$ cat src/rtl/intan_peripheral_emulator_if.sv
// SPI-style link between an Intan headstage controller and the emulated peripheral.
// The controller owns chip select, serial clock and command data; the peripheral returns two response pins.
interface intan_peripheral_emulator_if;
    logic csn;
    logic sclk;
    logic copi;
    logic cipo0;
    logic cipo1;

    modport master (output csn, output sclk, output copi, input cipo0, input cipo1);
    modport slave  (input csn, input sclk, input copi, output cipo0, output cipo1);
endinterface

$ cat src/rtl/intan_peripheral_emulator.sv
// Emulates an Intan-style amplifier chip: decodes 16-bit SPI commands and returns
// four lane words per frame, pipelined two valid frames behind the command.
module intan_peripheral_emulator #(
    parameter int unsigned DDR_EN   = 1,
    parameter logic [7:0]  CHIP_ID  = 8'd4,
    parameter logic [7:0]  NUM_AMPS = 8'd64
) (
    input  logic                              clk,
    input  logic                              rstn,
    intan_peripheral_emulator_if.slave        spi,
    output logic [31:0]                       frame_count,
    output logic [15:0]                       error_count
);
    localparam int unsigned NUM_LANES = 4;
    localparam int unsigned NUM_REGS  = 22;
    localparam logic [4:0]  EDGE_SAT  = 5'd17;
    localparam logic [4:0]  EDGE_OK   = 5'd16;
    localparam logic [15:0] CMD_CAL   = 16'h5500;
    localparam logic [15:0] CMD_CLR   = 16'h6A00;
    localparam bit          DDR       = (DDR_EN != 0);

    typedef enum logic [1:0] {S_IDLE, S_ACTIVE, S_DONE} state_t;

    state_t      r_state;
    logic        r_csn_q, r_csn_q2, r_sclk_q, r_sclk_q2, r_copi_q;
    logic [15:0] r_cmd;
    logic [4:0]  r_edge_cnt;
    logic        r_frame_ok;
    logic        r_pend;
    logic [3:0]  r_bit;
    logic        r_phase_b;
    logic [15:0] r_lane  [NUM_LANES];
    logic [15:0] r_pipe0 [NUM_LANES];
    logic [15:0] r_pipe1 [NUM_LANES];
    logic [7:0]  r_regs  [NUM_REGS];
    logic [7:0]  r_sample;
    logic        r_cipo0, r_cipo1;

    logic        w_csn_fall, w_csn_rise, w_sclk_rise, w_sclk_fall;
    logic [5:0]  w_addr;
    logic [7:0]  w_data;
    logic [7:0]  w_rd_data;
    logic        w_wr_en, w_sample_inc, w_sample_clr;
    logic [15:0] w_resp [NUM_LANES];

    assign w_csn_fall  =  r_csn_q2 & ~r_csn_q;
    assign w_csn_rise  = ~r_csn_q2 &  r_csn_q;
    assign w_sclk_rise = ~r_sclk_q2 &  r_sclk_q;
    assign w_sclk_fall =  r_sclk_q2 & ~r_sclk_q;
    assign w_addr      = r_cmd[13:8];
    assign w_data      = r_cmd[7:0];
    assign spi.cipo0   = r_cipo0;
    assign spi.cipo1   = r_cipo1;

    // Register map read port
    always_comb begin
        w_rd_data = 8'h00;
        case (w_addr)
            6'd40:   w_rd_data = 8'h49;
            6'd41:   w_rd_data = 8'h4E;
            6'd42:   w_rd_data = 8'h54;
            6'd43:   w_rd_data = 8'h41;
            6'd44:   w_rd_data = 8'h4E;
            6'd60:   w_rd_data = 8'h01;
            6'd61:   w_rd_data = 8'h00;
            6'd62:   w_rd_data = NUM_AMPS;
            6'd63:   w_rd_data = CHIP_ID;
            default: if (w_addr < 6'(NUM_REGS)) w_rd_data = r_regs[w_addr[4:0]];
        endcase
    end

    // Command decode and per-lane response words
    always_comb begin
        w_wr_en      = 1'b0;
        w_sample_inc = 1'b0;
        w_sample_clr = 1'b0;
        for (int l = 0; l < NUM_LANES; l++) w_resp[l] = 16'h0000;
        if (r_cmd[15:14] == 2'b00) begin
            for (int l = 0; l < NUM_LANES; l++) w_resp[l] = {2'(l), w_addr, r_sample};
            w_sample_inc = (w_addr == 6'd0);
        end else if (r_cmd == CMD_CAL || r_cmd == CMD_CLR) begin
            for (int l = 0; l < NUM_LANES; l++) w_resp[l] = 16'h8000;
            w_sample_clr = (r_cmd == CMD_CLR);
        end else if (r_cmd[15:14] == 2'b10) begin
            for (int l = 0; l < NUM_LANES; l++) w_resp[l] = {8'hFF, w_data};
            w_wr_en = (w_addr < 6'(NUM_REGS));
        end else if (r_cmd[15:14] == 2'b11) begin
            for (int l = 0; l < NUM_LANES; l++) w_resp[l] = {8'h00, w_rd_data};
        end
    end

    // Input sync, frame FSM, command execution and output lanes
    always_ff @(posedge clk) begin
        if (!rstn) begin
            // Load synchronisers with live pins so a held-low csn is not seen as a new frame
            r_csn_q     <= spi.csn;
            r_csn_q2    <= spi.csn;
            r_sclk_q    <= spi.sclk;
            r_sclk_q2   <= spi.sclk;
            r_copi_q    <= 1'b0;
            r_state     <= S_IDLE;
            r_cmd       <= 16'h0000;
            r_edge_cnt  <= 5'd0;
            r_frame_ok  <= 1'b0;
            r_pend      <= 1'b0;
            r_bit       <= 4'd15;
            r_phase_b   <= 1'b0;
            r_sample    <= 8'h00;
            r_cipo0     <= 1'b0;
            r_cipo1     <= 1'b0;
            frame_count <= 32'd0;
            error_count <= 16'd0;
            for (int l = 0; l < NUM_LANES; l++) begin
                r_lane[l]  <= 16'h0000;
                r_pipe0[l] <= 16'h0000;
                r_pipe1[l] <= 16'h0000;
            end
            for (int i = 0; i < NUM_REGS; i++) r_regs[i] <= 8'h00;
        end else begin
            r_csn_q   <= spi.csn;
            r_csn_q2  <= r_csn_q;
            r_sclk_q  <= spi.sclk;
            r_sclk_q2 <= r_sclk_q;
            r_copi_q  <= spi.copi;
            r_cipo0   <= 1'b0;
            r_cipo1   <= 1'b0;
            case (r_state)
                S_IDLE: begin
                    if (w_csn_fall || r_pend) begin
                        r_state    <= S_ACTIVE;
                        r_pend     <= 1'b0;
                        r_cmd      <= 16'h0000;
                        r_edge_cnt <= 5'd0;
                        r_bit      <= 4'd15;
                        r_phase_b  <= 1'b0;
                        r_lane     <= r_pipe1;
                    end
                end
                S_ACTIVE: begin
                    r_cipo0 <= (DDR && r_phase_b) ? r_lane[1][r_bit] : r_lane[0][r_bit];
                    r_cipo1 <= (DDR && r_phase_b) ? r_lane[3][r_bit] : r_lane[2][r_bit];
                    // csn rising edge wins over any sclk edge in the same cycle
                    if (w_csn_rise) begin
                        r_state    <= S_DONE;
                        r_frame_ok <= (r_edge_cnt == EDGE_OK);
                    end else if (w_sclk_rise) begin
                        r_cmd     <= {r_cmd[14:0], r_copi_q};
                        r_phase_b <= 1'b1;
                        if (r_edge_cnt != EDGE_SAT) r_edge_cnt <= r_edge_cnt + 5'd1;
                    end else if (w_sclk_fall) begin
                        r_phase_b <= 1'b0;
                        if (r_bit != 4'd0) r_bit <= r_bit - 4'd1;
                    end
                end
                S_DONE: begin
                    r_state <= S_IDLE;
                    if (w_csn_fall) r_pend <= 1'b1;
                    if (r_frame_ok) begin
                        frame_count <= frame_count + 32'd1;
                        r_pipe0     <= w_resp;
                        r_pipe1     <= r_pipe0;
                        if (w_wr_en) r_regs[w_addr[4:0]] <= w_data;
                        if (w_sample_clr)      r_sample <= 8'h00;
                        else if (w_sample_inc) r_sample <= r_sample + 8'h01;
                    end else if (error_count != 16'hFFFF) begin
                        error_count <= error_count + 16'd1;
                    end
                end
                default: r_state <= S_IDLE;
            endcase
        end
    end
endmodule

$ cat src/flat_wrapper.sv
// flat-port wrapper written by rule: the top's interface ports become plain ports
module intan_peripheral_emulator_flat 
#(
    parameter int unsigned DDR_EN   = 1,
    parameter logic [7:0]  CHIP_ID  = 8'd4,
    parameter logic [7:0]  NUM_AMPS = 8'd64
)
  (clk, rstn, frame_count, error_count, spi_csn, spi_sclk, spi_copi, spi_cipo0, spi_cipo1);
  intan_peripheral_emulator_if spi_i ();
  input  logic clk;
  input  logic rstn;
  output logic [31:0] frame_count;
  output logic [15:0] error_count;
  input wire logic [$bits(spi_i.csn)-1:0] spi_csn;
  input wire logic [$bits(spi_i.sclk)-1:0] spi_sclk;
  input wire logic [$bits(spi_i.copi)-1:0] spi_copi;
  output wire logic [$bits(spi_i.cipo0)-1:0] spi_cipo0;
  output wire logic [$bits(spi_i.cipo1)-1:0] spi_cipo1;
  assign spi_i.csn = spi_csn;
  assign spi_i.sclk = spi_sclk;
  assign spi_i.copi = spi_copi;
  assign spi_cipo0 = spi_i.cipo0;
  assign spi_cipo1 = spi_i.cipo1;
  intan_peripheral_emulator #(.DDR_EN(DDR_EN), .CHIP_ID(CHIP_ID), .NUM_AMPS(NUM_AMPS)) u_core (.clk(clk), .rstn(rstn), .spi(spi_i), .frame_count(frame_count), .error_count(error_count));
endmodule
$ cat config.mk
export PLATFORM = ihp-sg13g2
export DESIGN_NAME = intan_peripheral_emulator_flat
export DESIGN_NICKNAME = d
export VERILOG_FILES = /design/src/rtl/intan_peripheral_emulator_if.sv /design/src/rtl/intan_peripheral_emulator.sv /design/src/flat_wrapper.sv
export SDC_FILE = /design/constraint.sdc
export NUM_CORES = 1
export LEC_CHECK = 0
export BUFFER_PORTS_ARGS = -buffer_cell sg13g2_buf_1
export CAP_MARGIN = 15
export CORE_MARGIN = 22
export CORE_UTILIZATION = 25
export CTS_CLUSTER_DIAMETER = 120
export CTS_CLUSTER_SIZE = 4
export DETAILED_ROUTE_END_ITERATION = 8
export GPL_TIMING_DRIVEN = 1
export MAX_ROUTING_LAYER = Metal4
export PLACE_DENSITY = 0.51
export SLEW_MARGIN = 20
export SYNTH_ARGS = -nofsm -noshare
export SYNTH_HDL_FRONTEND = slang
export SYNTH_SLANG_ARGS = --single-unit
$ cat constraint.sdc
create_clock -name clk -period 1.3 [get_ports clk]
set_input_delay 0.13 -clock clk [delete_from_list [all_inputs] [get_ports clk]]
set_output_delay 0.13 -clock clk [all_outputs]
set_load 0.05 [all_outputs]
Word level (Yosys, flattened, before mapping)
Memory sizes are Yosys's and may differ from the RTL's. A register that Yosys moved wholly into a read port is not among the register bits. Cells that the tools add are included.

Register bits after elaboration: 285. Bits in writable memories: 176. Output and inout port bits: 50. Word-level logic and storage cells: 159. Memories kept: 1.

Add/subtract/negate cells: 5. $lt $le $gt $ge: 2. Eq/ne operators: 28. Mux-type cells: 62. Bitwise operators: 9. Reductions and logical operators: 23.

Memories: u_core.r_regs (depth 22, bits a word 8, rd ports 1, clocked after memory_dff 1, wr ports 22, line intan_peripheral_emulator.sv:35) `logic [7:0] r_regs [NUM_REGS];`.

Operators with widths (number): $mux W64 (3); $pmux W8 S8 (1); $mux W56 (1); $eq A6 B6 Y1 const B (9); $mux W16 (3); $mux W5 (7); $add A32 B1 Y32 const B (1); $eq A16 B15 Y1 const B (2); $mux W8 (4); $pmux W16 S2 (1); $mux W1 (26); $mux W4 (5); $add A16 B1 Y16 const B (1); $bmux W1 S4 (4); $ne A16 B16 Y1 const B (1); $ne A2 B1 Y1 const B (7); $pmux W5 S2 (1); $reduce_and A2 Y1 (5); $reduce_and A3 Y1 (3); $add A8 B1 Y8 const B (1); $pmux W4 S2 (1); $reduce_and A4 Y1 (2); $reduce_or A8 Y1 (1); $eq A2 B2 Y1 const B (3); 22 further kinds (36).

Depth between registers and ports, before layout
Gate-level depths: netlist (run 1).

Depth in word-level cells: 11. Mapped depth: 9. Gate-level depth less buffers: 5.

Worst setup path before layout (run 1)
OpenSTA, ideal clock, no wires.

Path kind: flip-flop to flip-flop. Start: register u_core.frame_count[0]. End: register u_core.frame_count[31]. Arrival time: 1.354 ns. Slack: -0.176 ns. Stages on the path, launching flop included: 10. Buffers on the path: 4. Period minus slack after synthesis: 1.476 ns. Path through: dfrbpq_1 -> buf_2 -> nand3_1 -> buf_1 -> nor4_2 -> buf_4 -> nand4_1 -> buf_4 -> nor4_2 -> mux2_1.

Longest elaborated chain between the ends: 1.

Ends and longest elaborated chain: start: declaration (line intan_peripheral_emulator.sv:11) `output logic [31:0] frame_count,`; start signal: assignment (line intan_peripheral_emulator.sv:159) `frame_count <= frame_count + 32'd1;`; $add A32 B1 Y32 (line intan_peripheral_emulator.sv:159).

No other way between the ends. A chain may end at the register's enable or synchronous reset.

==> results of run 1 <==
critical path, stage by stage (launching register included):
cell and delay, ps:
dfrbpq_1 170, nand3b_1 140, buf_8 120, nor2_2 130, nand4_1 140, buf_4 140
buf_1 80, nor2_2 60, buf_8 100, mux2_1 160
final cells by class:
type / instances / area [sq um]
fillers: 8094 / 84600
inverters: 37 / 203.2
flip-flops and latches: 328 / 16120
clock buffers: 121 / 5184
tie cells: 328 / 2380
multi-input cells: 1150 / 13800
repair buffers: 373 / 4101
final timing paths:
path	from	to	depth (start not counted)
max	u_core.r_state[0]$_SDFFE_PN0P_	u_core.r_regs[21][2]$_SDFFCE_PN0P_	9
min	rstn	u_core.r_pipe0[13]$_SDFFE_PN0P_	4
max reg2reg	u_core.r_state[0]$_SDFFE_PN0P_	u_core.r_regs[21][2]$_SDFFCE_PN0P_	9
min reg2reg	u_core.r_copi_q$_SDFF_PN0_	u_core.r_cmd[0]$_SDFFE_PN0P_	2
stage by stage:
stage / util, % / cell area [sq um]
floorplan: - / 34160
global placement: 28.18 / 35610
detailed placement: 28.18 / 35610
CTS: 32.59 / 41190
global route: 33.06 / 41780
finish: 33.06 / 41780
power groups by stage:
| stage | sequential [mW] | combinational, mW | clock (mW) |
|---|---|---|---|
| final | 13.8 | 0.946 | 17.1 |
| after global routing | 13.8 | 1.06 | 17.8 |
| after CTS | 13.8 | 0.903 | 17.3 |
| after detailed placement | 13.9 | 0.869 | 0 |
| after global placement | 13.9 | 0.861 | 0 |
| after floorplan | 13.8 | 0.572 | 0 |
cell usage in the layout, fill, tap and decap left out, drive strengths merged:
master / instances
o21ai: 97
and4: 10
and3: 6
mux4: 40
a21oi: 66
nor2b: 16
dfrbpq: 328
nor3: 32
xor2: 18
nand2b: 18
and2: 180
dlygate4sd3: 3
mux2: 186
a221oi: 8
a21o: 13
inv: 37
or3: 8
xnor2: 15
nand4: 25
nand2: 190
nor4: 28
nand3: 34
buf: 491
tiehi: 328
or4: 7
nor2: 113
or2: 6
nand3b: 7
a22oi: 27
state kept, by name, indices dropped and copies added (netlist names), 5 cells and up, named ones only:
register,cells
u_core.error_count,16
u_core.frame_count,32
u_core.r_cmd,16
u_core.r_edge_cnt,5
u_core.r_lane,18
u_core.r_pipe0,18
u_core.r_pipe1,18
u_core.r_regs,176
u_core.r_sample,8
cells by family (layout without fill, tap and decap cells):
| kind of cell | Yosys count | after routing | share of synthesized area, % |
|---|---|---|---|
| DFF | 328 | 328 | 50.68 |
| other | 1 | 328 | 0.02289 |
| muxes | 226 | 226 | 15.45 |
| and+or+nand+nor | 680 | 680 | 19.07 |
| buffers and inverters | 243 | 531 | 6.765 |
| AOI/OAI and AO/OA | 211 | 211 | 6.492 |
| xor gates and xnor gates | 33 | 33 | 1.511 |
layer usage:
layer | global-route usage, % | part of all wire [%]
Metal2 | 13.52 | 54
Metal3 | 8.906 | 44
Metal4 | 0.007902 | 1.5
Metal5 | - | 0
timing repair:
action | in CTS | in global routing
gates resized for setup | 45 | 74
hold endpoints to repair | 5 | 0
setup buffers | 11 | 30
pin swaps | 30 | 30
hold buffers | 3 | 0
setup endpoints to repair | 222 | 260
==> reports/qor.yml, run 1 <==
outcome: "complete, but fails checks"
failed_checks: "fanout limit, setup timing"
wl_metal2_mm: 36.13
nets: 2322
yosys_warnings: 3
min_period_ps: 1374
synth_area_sq_um: 31700
grt_util_all_layers_pct: 7.590
critPathLaunchType: "flip-flop"
syn_avg_cell_area_sq_um: 18.41
clock_skew_ps: 36.54
fin_cells: 2337
cts_sinks: 328
syn_inst: 1722
slew_headroom_pct: 86.59
synth.area.top_cells: "dfrbpq_1, mux2_1, and2_1"
synthFlopType: "dfrbpq_1"
die_area_sq_um: 160100
drive_gt1_share_pct: 15.62
cellInternalPower_mw: 26.67
drt_iter0_markers: 635
die_w_microns: 400.1
p_clk_share_pct: 53.7
clk_latency_ps: 360
rows: 94
clock.fmax_ghz: 0.7276
dpl.hpwl_mm: 49.58
path_max_fanout: 8
wl_per_cell_microns: 28.55
critPathCaptureType: "flip-flop"
fin_crit_sh_pct: 105.7
drv_cap: 0
grt_pass1_vias: 14100
antenna_found_initial: 0
maxSlewViolCount: 0
rrSetupSlack_ps: -70
core_sq_um: 126400
hold_class: "in2reg"
ys_seq_elements: 328
synth_cell_types: 37
ys_top_cells_by_count: "dfrbpq_1, nand2_1, mux2_1"
cts-htree-levels: 4
required_ps: 1510
gr-total-overflow: 0
cellLeakagePower_nw: 5574
cts_tree: "done"
synth_top_area_cell: "dfrbpq_1"
ir_drop_uv: 16220
drtPass1Iterations: 4
die_height_microns: 400.1
totalWireLength_mm: 66.73
dp_cells: 2176
hold_ws_ps: 149.1
drv_fanout: 1
route.metal3.wl_mm: 29.62
root_buffer: "buf_16"
clk_pin_slew_ps: 20
rsz0062_at_grt: "yes"
io_buffers: 54
nWellTaps: 0
critPathKind: "reg2reg"
wl_metal4_microns: 981
p_per_area_nw_per_um2: 761.9
setup_violations: 173
place_ws_ps: -186.1
layout_setup_ws_ps: -74.46
cts_max_path_buffers: 3
critPathArrivalTime_ps: 1590
area_growth_pct: 31.78
cts_buffers: 99
route.detailed.drc: 0
antenna_cells: 0
hold_viol: 0
grt_start_max_net_pins: 17
synth.most_common_cell: "dfrbpq_1"
tns_ps: -5530
initial_core_util_pct: 25.09
worst_slew_pin_slew_ps: 336.4
io_pins: 55
swShare_pct: 16.19
synth_top_area_share_pct: 50.68
finalWeightedCongestion: 0.5685
avgViaCountPerCell: 5.656
grt_pass1_wl_mm: 102.1
switchingPower_mw: 5.155
ys_seq_area_share_pct: 50.68
seqPwrFrac_pct: 43.3
vias: 13217
p_total_mw: 31.83
postRouteAntennaNets: 0
combPwrFrac_pct: 3.0
Note: power is estimated with default switching activity, not from simulation.
==> run 2, diff against run 1 <==
--- a/config.mk
+++ b/config.mk
@@ -15,6 +15,7 @@
 export GPL_TIMING_DRIVEN = 1
 export MAX_ROUTING_LAYER = Metal4
 export PLACE_DENSITY = 0.51
+export SETUP_SLACK_MARGIN = 0.02
 export SLEW_MARGIN = 20
 export SYNTH_ARGS = -nofsm -noshare
 export SYNTH_HDL_FRONTEND = slang
==> reports/qor.yml, run 2 (synthesis results as in run 1) <==
grt_pass1_wl_mm: 100.9
die_w_microns: 400.1
io_pins: 55
route.detailed.drc: 0
required_ps: 1500
die_area_sq_um: 160100
core_sq_um: 126400
worst_slew_pin_slew_ps: 336.3
drt_iter0_markers: 580
critPathArrivalTime_ps: 1590
drive_gt1_share_pct: 14.22
io_buffers: 54
grt_start_max_net_pins: 17
min_period_ps: 1387
postRouteAntennaNets: 0
critPathLaunchType: "flip-flop"
cts_max_path_buffers: 3
cellLeakagePower_nw: 5566
rsz0062_at_grt: "yes"
finalWeightedCongestion: 0.5670
final_cell_mix: "tiehi, dfrbpq_1, buf_1"
switchingPower_mw: 5.062
layout_setup_ws_ps: -86.75
tns_ps: -2906
antenna_cells: 0
grt_pass1_vias: 14182
drtPass1Iterations: 5
initial_core_util_pct: 25.09
largestRegisters: "u_core.r_regs (176), u_core.frame_count (32)"
fin_crit_sh_pct: 106.7
critPathCaptureType: "flip-flop"
antenna_found_initial: 0
grt_util_all_layers_pct: 7.429
drv_cap: 0
hold_class: "in2reg"
wl_per_cell_microns: 27.50
totalWireLength_mm: 65.36
root_buffer: "buf_16"
rows: 94
nets: 2353
stdcell_area_sq_um: 42080
combPwrFrac_pct: 3.0
clock.fmax_ghz: 0.7211
hold_viol: 0
die_height_microns: 400.1
cts_buffers: 99
drv_fanout: 1
failed_checks: "fanout limit, setup timing"
placed_area_sq_um: 35870
area_growth_pct: 32.71
maxSlewViolCount: 0
outcome: "complete, but fails checks"
dp_cells: 2200
p_clk_share_pct: 53.7
dpl.hpwl_mm: 48.50
ir_drop_uv: 15360
cts-htree-levels: 4
fin_cells: 2377
gr-total-overflow: 0
nWellTaps: 0
p_per_area_nw_per_um2: 756.8
num-fill-cells: 8043
setup_violations: 143
path_max_fanout: 8
cellInternalPower_mw: 26.77
swShare_pct: 15.90
avgViaCountPerCell: 5.623
clk_latency_ps: 340
clk_pin_slew_ps: 20
regMostFlops: "u_core.r_regs"
cts_tree: "done"
p_total_mw: 31.84
critPathKind: "reg2reg"
slew_headroom_pct: 86.59
seqPwrFrac_pct: 43.3
largest_register_ffs: 176
vias: 13365
layout_commonest_cell: "tiehi"
cts_sinks: 328
clock_skew_ps: 9.422
[run 2: changes by cell type in the layout (fill, tap and decap cells not counted), sizes merged]
cell,delta
buf,+40
[run 2: cell type report]
class / instances / area (sq um) / share of cell area [%]
clock buffers: 130 / 5249 / 12.48
inverters: 37 / 201.4 / 0.4787
repair buffers: 404 / 4425 / 10.52
tie cells: 328 / 2380 / 5.658
multi-input cells: 1150 / 13710 / 32.57
flip-flops and latches: 328 / 16110 / 38.30
[run 2: power groups by stage]
stage                     clock [mW]  combinational, mW  sequential [mW]
after floorplan                    0              0.572             13.8
after global placement             0              0.881             13.9
after detailed placement           0              0.894             13.9
after CTS                       17.3              0.918             13.8
after global routing            17.8               1.06             13.8
final                           17.1              0.951             13.8
[run 2: routing by layer]
layer | track usage, % | wire (microns) | vias to the layer above
Metal1 | - | - | 7142
Metal2 | 13.11 | 35270 | 6028
Metal3 | 8.741 | 28910 | 195
Metal4 | 0.09482 | 1173 | 0
Metal5 | - | 0 | -
[run 2: worst paths after layout]
check	from	cells past startpoint	slack, ps	endpoint
worst max-delay path	u_core.r_state[0]$_SDFFE_PN0P_	9	-90	u_core.r_sample[1]$_SDFFE_PN0P_
worst min-delay path	rstn	3	150	u_core.r_copi_q$_SDFF_PN0_
worst max register to register	u_core.r_state[0]$_SDFFE_PN0P_	9	-90	u_core.r_sample[1]$_SDFFE_PN0P_
worst min register to register	u_core.r_pipe0[30]$_SDFFE_PN0P_	2	290	u_core.r_pipe1[30]$_SDFFE_PN0P_
[run 2: repair_timing]
action                                  CTS  global route
pin swaps                                78            41
cloned                                    0             0
endpoints found under the hold margin     5             0
gates resized for setup                  34            60
setup buffers                            18            30
endpoints found under the setup margin  256           266
hold buffers                              3             0
[run 2: critical path: stages, from the launching register on]
cell and delay (ps):
dfrbpq_1 170, nand3b_1 140, buf_8 110, buf_4 80, buf_16 70, nor4_2 240, buf_2 160, nor2b_2 130
o21ai_1 80, a21oi_1 70
[run 2: metrics by stage]
step                hold WS [ps]  setup WS [ps]  util (%)
finish                     150.3         -86.75     33.29
global route               132.4         -178.0     33.29
CTS                        113.3         -95.75     32.84
detailed placement         227.9         -419.1     28.38
global placement           230.4         -134.7     28.36
floorplan                  162.2         -66.53         -
==> run 3, diff against run 2 <==
--- a/config.mk
+++ b/config.mk
@@ -8,13 +8,13 @@
 export BUFFER_PORTS_ARGS = -buffer_cell sg13g2_buf_1
 export CAP_MARGIN = 15
 export CORE_MARGIN = 22
-export CORE_UTILIZATION = 25
+export CORE_UTILIZATION = 54
 export CTS_CLUSTER_DIAMETER = 120
 export CTS_CLUSTER_SIZE = 4
 export DETAILED_ROUTE_END_ITERATION = 8
 export GPL_TIMING_DRIVEN = 1
 export MAX_ROUTING_LAYER = Metal4
-export PLACE_DENSITY = 0.51
+export PLACE_DENSITY = 0.87
 export SETUP_SLACK_MARGIN = 0.02
 export SLEW_MARGIN = 20
 export SYNTH_ARGS = -nofsm -noshare
==> reports/qor.yml, run 3 (synthesis results as in run 1) <==
largest_register_ffs: 176
drtPass1Iterations: 7
cts_tree: "done"
drt_iter0_markers: 1750
critPathCaptureType: "flip-flop"
setup_violations: 241
grt_start_max_net_pins: 17
layout_commonest_cell: "tiehi"
p_per_area_nw_per_um2: 769.2
path_max_fanout: 4
crit_path_frequent_cell: "buf_8"
startpoint: "u_core.r_state[0]$_SDFFE_PN0P_"
nWellTaps: 0
antenna_found_initial: 0
postRouteAntennaNets: 0
gr-total-overflow: 0
die_area_sq_um: 81970
maxSlewViolCount: 0
min_period_ps: 1618
slowest_stage: "nor4_2"
fin_crit_sh_pct: 124.5
dpl.hpwl_mm: 45.47
antenna_cells: 0
io_pins: 55
outcome: "complete, but fails checks"
io_buffers: 54
cellLeakagePower_nw: 1403
finalWeightedCongestion: 0.6242
layout_setup_ws_ps: -317.9
route.detailed.drc: 0
core_sq_um: 57610
cts-htree-levels: 4
critPathKind: "reg2reg"
cp_cell_sequence: "nand3b_1, buf_4, buf_8, nor4_2, buf_2, buf_8, nand3_1, xor2_1, nor2_1"
tns_ps: -29490
totalWireLength_mm: 86.04
drv_cap: 0
regMostFlops: "u_core.r_regs"
ir_drop_uv: 15290
clock_skew_ps: 15.24
final_cell_mix: "tiehi, dfrbpq_1, buf_1"
slew_headroom_pct: 84.86
grt_pass1_wl_mm: 115.8
rows: 63
area_growth_pct: 32.61
holdCritStartpoint: "spi_sclk"
failed_checks: "fanout limit, setup timing"
avgViaCountPerCell: 6.966
p_total_mw: 32.34
cts_max_path_buffers: 3
critPathArrivalTime_ps: 1900
vias: 16427
drv_fanout: 1
clk_pin_slew_ps: 20
drive_gt1_share_pct: 15.95
worst_slew_pin_slew_ps: 379.7
grt_pass1_vias: 15036
die_height_microns: 286.3
hold_class: "in2reg"
wl_per_cell_microns: 36.49
initial_core_util_pct: 55.03
die_w_microns: 286.3
hold_viol: 0
clock.fmax_ghz: 0.6181
max_stage_delay_ps: 250
cts_buffers: 99
critPathLaunchType: "flip-flop"
place_ws_ps: -64.00
grt_util_all_layers_pct: 16.86
required_ps: 1580
rsz0062_at_grt: "yes"
clk_latency_ps: 410
largestRegisters: "u_core.r_regs (176), u_core.frame_count (32)"
wl_metal2_mm: 42.42
route.metal3.wl_mm: 30.84
cts_sinks: 328
reg2reg_from: "u_core.r_state[0]$_SDFFE_PN0P_"
nets: 2330
root_buffer: "buf_8"
wl_metal4_mm: 12.78
## run 3: cell count changes in the layout (fill, tap and decap cells not counted), moves of 6 or more
cell / before / now
nand2_1: 187 / 177
buf_1: 288 / 267
a21oi_2: 7 / 13
nor4_1: 14 / 7
nand2_2: 3 / 13
nor4_2: 14 / 21
a21oi_1: 59 / 53
## run 3: path summary, 6_finish.rpt
check                                                    endpoint  slack, ps  cells after the start
worst max-delay path              u_core.r_sample[5]$_SDFFE_PN0P_       -320                      9
worst min-delay path                      u_core.r_sclk_q$_DFF_P_        190                      2
worst max register to register    u_core.r_sample[5]$_SDFFE_PN0P_       -320                      9
worst min register to register  u_core.r_regs[0][6]$_SDFFCE_PN0P_        300                      2
## run 3: cell type report
class                           instances  area, sq um
Clock buffer                          134         5256
Fill cell                            2016        15570
Inverter                               37        201.4
Multi-Input combinational cell       1150        13910
Sequential cell                       328        16110
Tie cell                              328         2380
Timing Repair Buffer                  381         4182
## run 3: critical path: cells and delay by family (launching register included)
kind / cells / cell delay (ps)
AND/OR/NAND/NOR: 4 / 610
buffers and inverters: 4 / 540
XOR/XNOR: 1 / 130
flip-flops: 1 / 200
## run 3: report_power, final
part,switching [mW],internal [mW],total [mW]
clock,4.81,12.7,17.5
sequential,0.0489,13.7,13.8
combinational,0.740,0.315,1.06
total,5.60,26.7,32.3
## run 3: routing by layer
| layer | part of all wire [%] | GRT usage [%] | vias to the layer above |
|---|---|---|---|
| Metal1 | - | - | 7081 |
| Metal2 | 49 | 32.84 | 7750 |
| Metal3 | 36 | 15.69 | 1596 |
| Metal4 | 15 | 2.381 | 0 |
| Metal5 | 0 | - | - |
## run 3: stage by stage
step | instance area, sq um | instances | util [%] | hold WS [ps]
floorplan | 34190 | 2049 | - | 162.2
global placement | 35220 | 2154 | 61.13 | 228.6
detailed placement | 35230 | 2155 | 61.15 | 230.0
CTS | 41060 | 2317 | 71.26 | 118.9
global route | 42050 | 2358 | 72.98 | 152.6
finish | 42050 | 2358 | 72.98 | 188.0
## run 3: what timing repair did
action,4_1_cts,5_1_grt
gates cloned,0,0
hold endpoints to repair,5,0
setup buffers,25,50
endpoints found under the setup margin,277,303
hold buffers,3,0
pin swaps,62,77
gates resized for setup,65,106
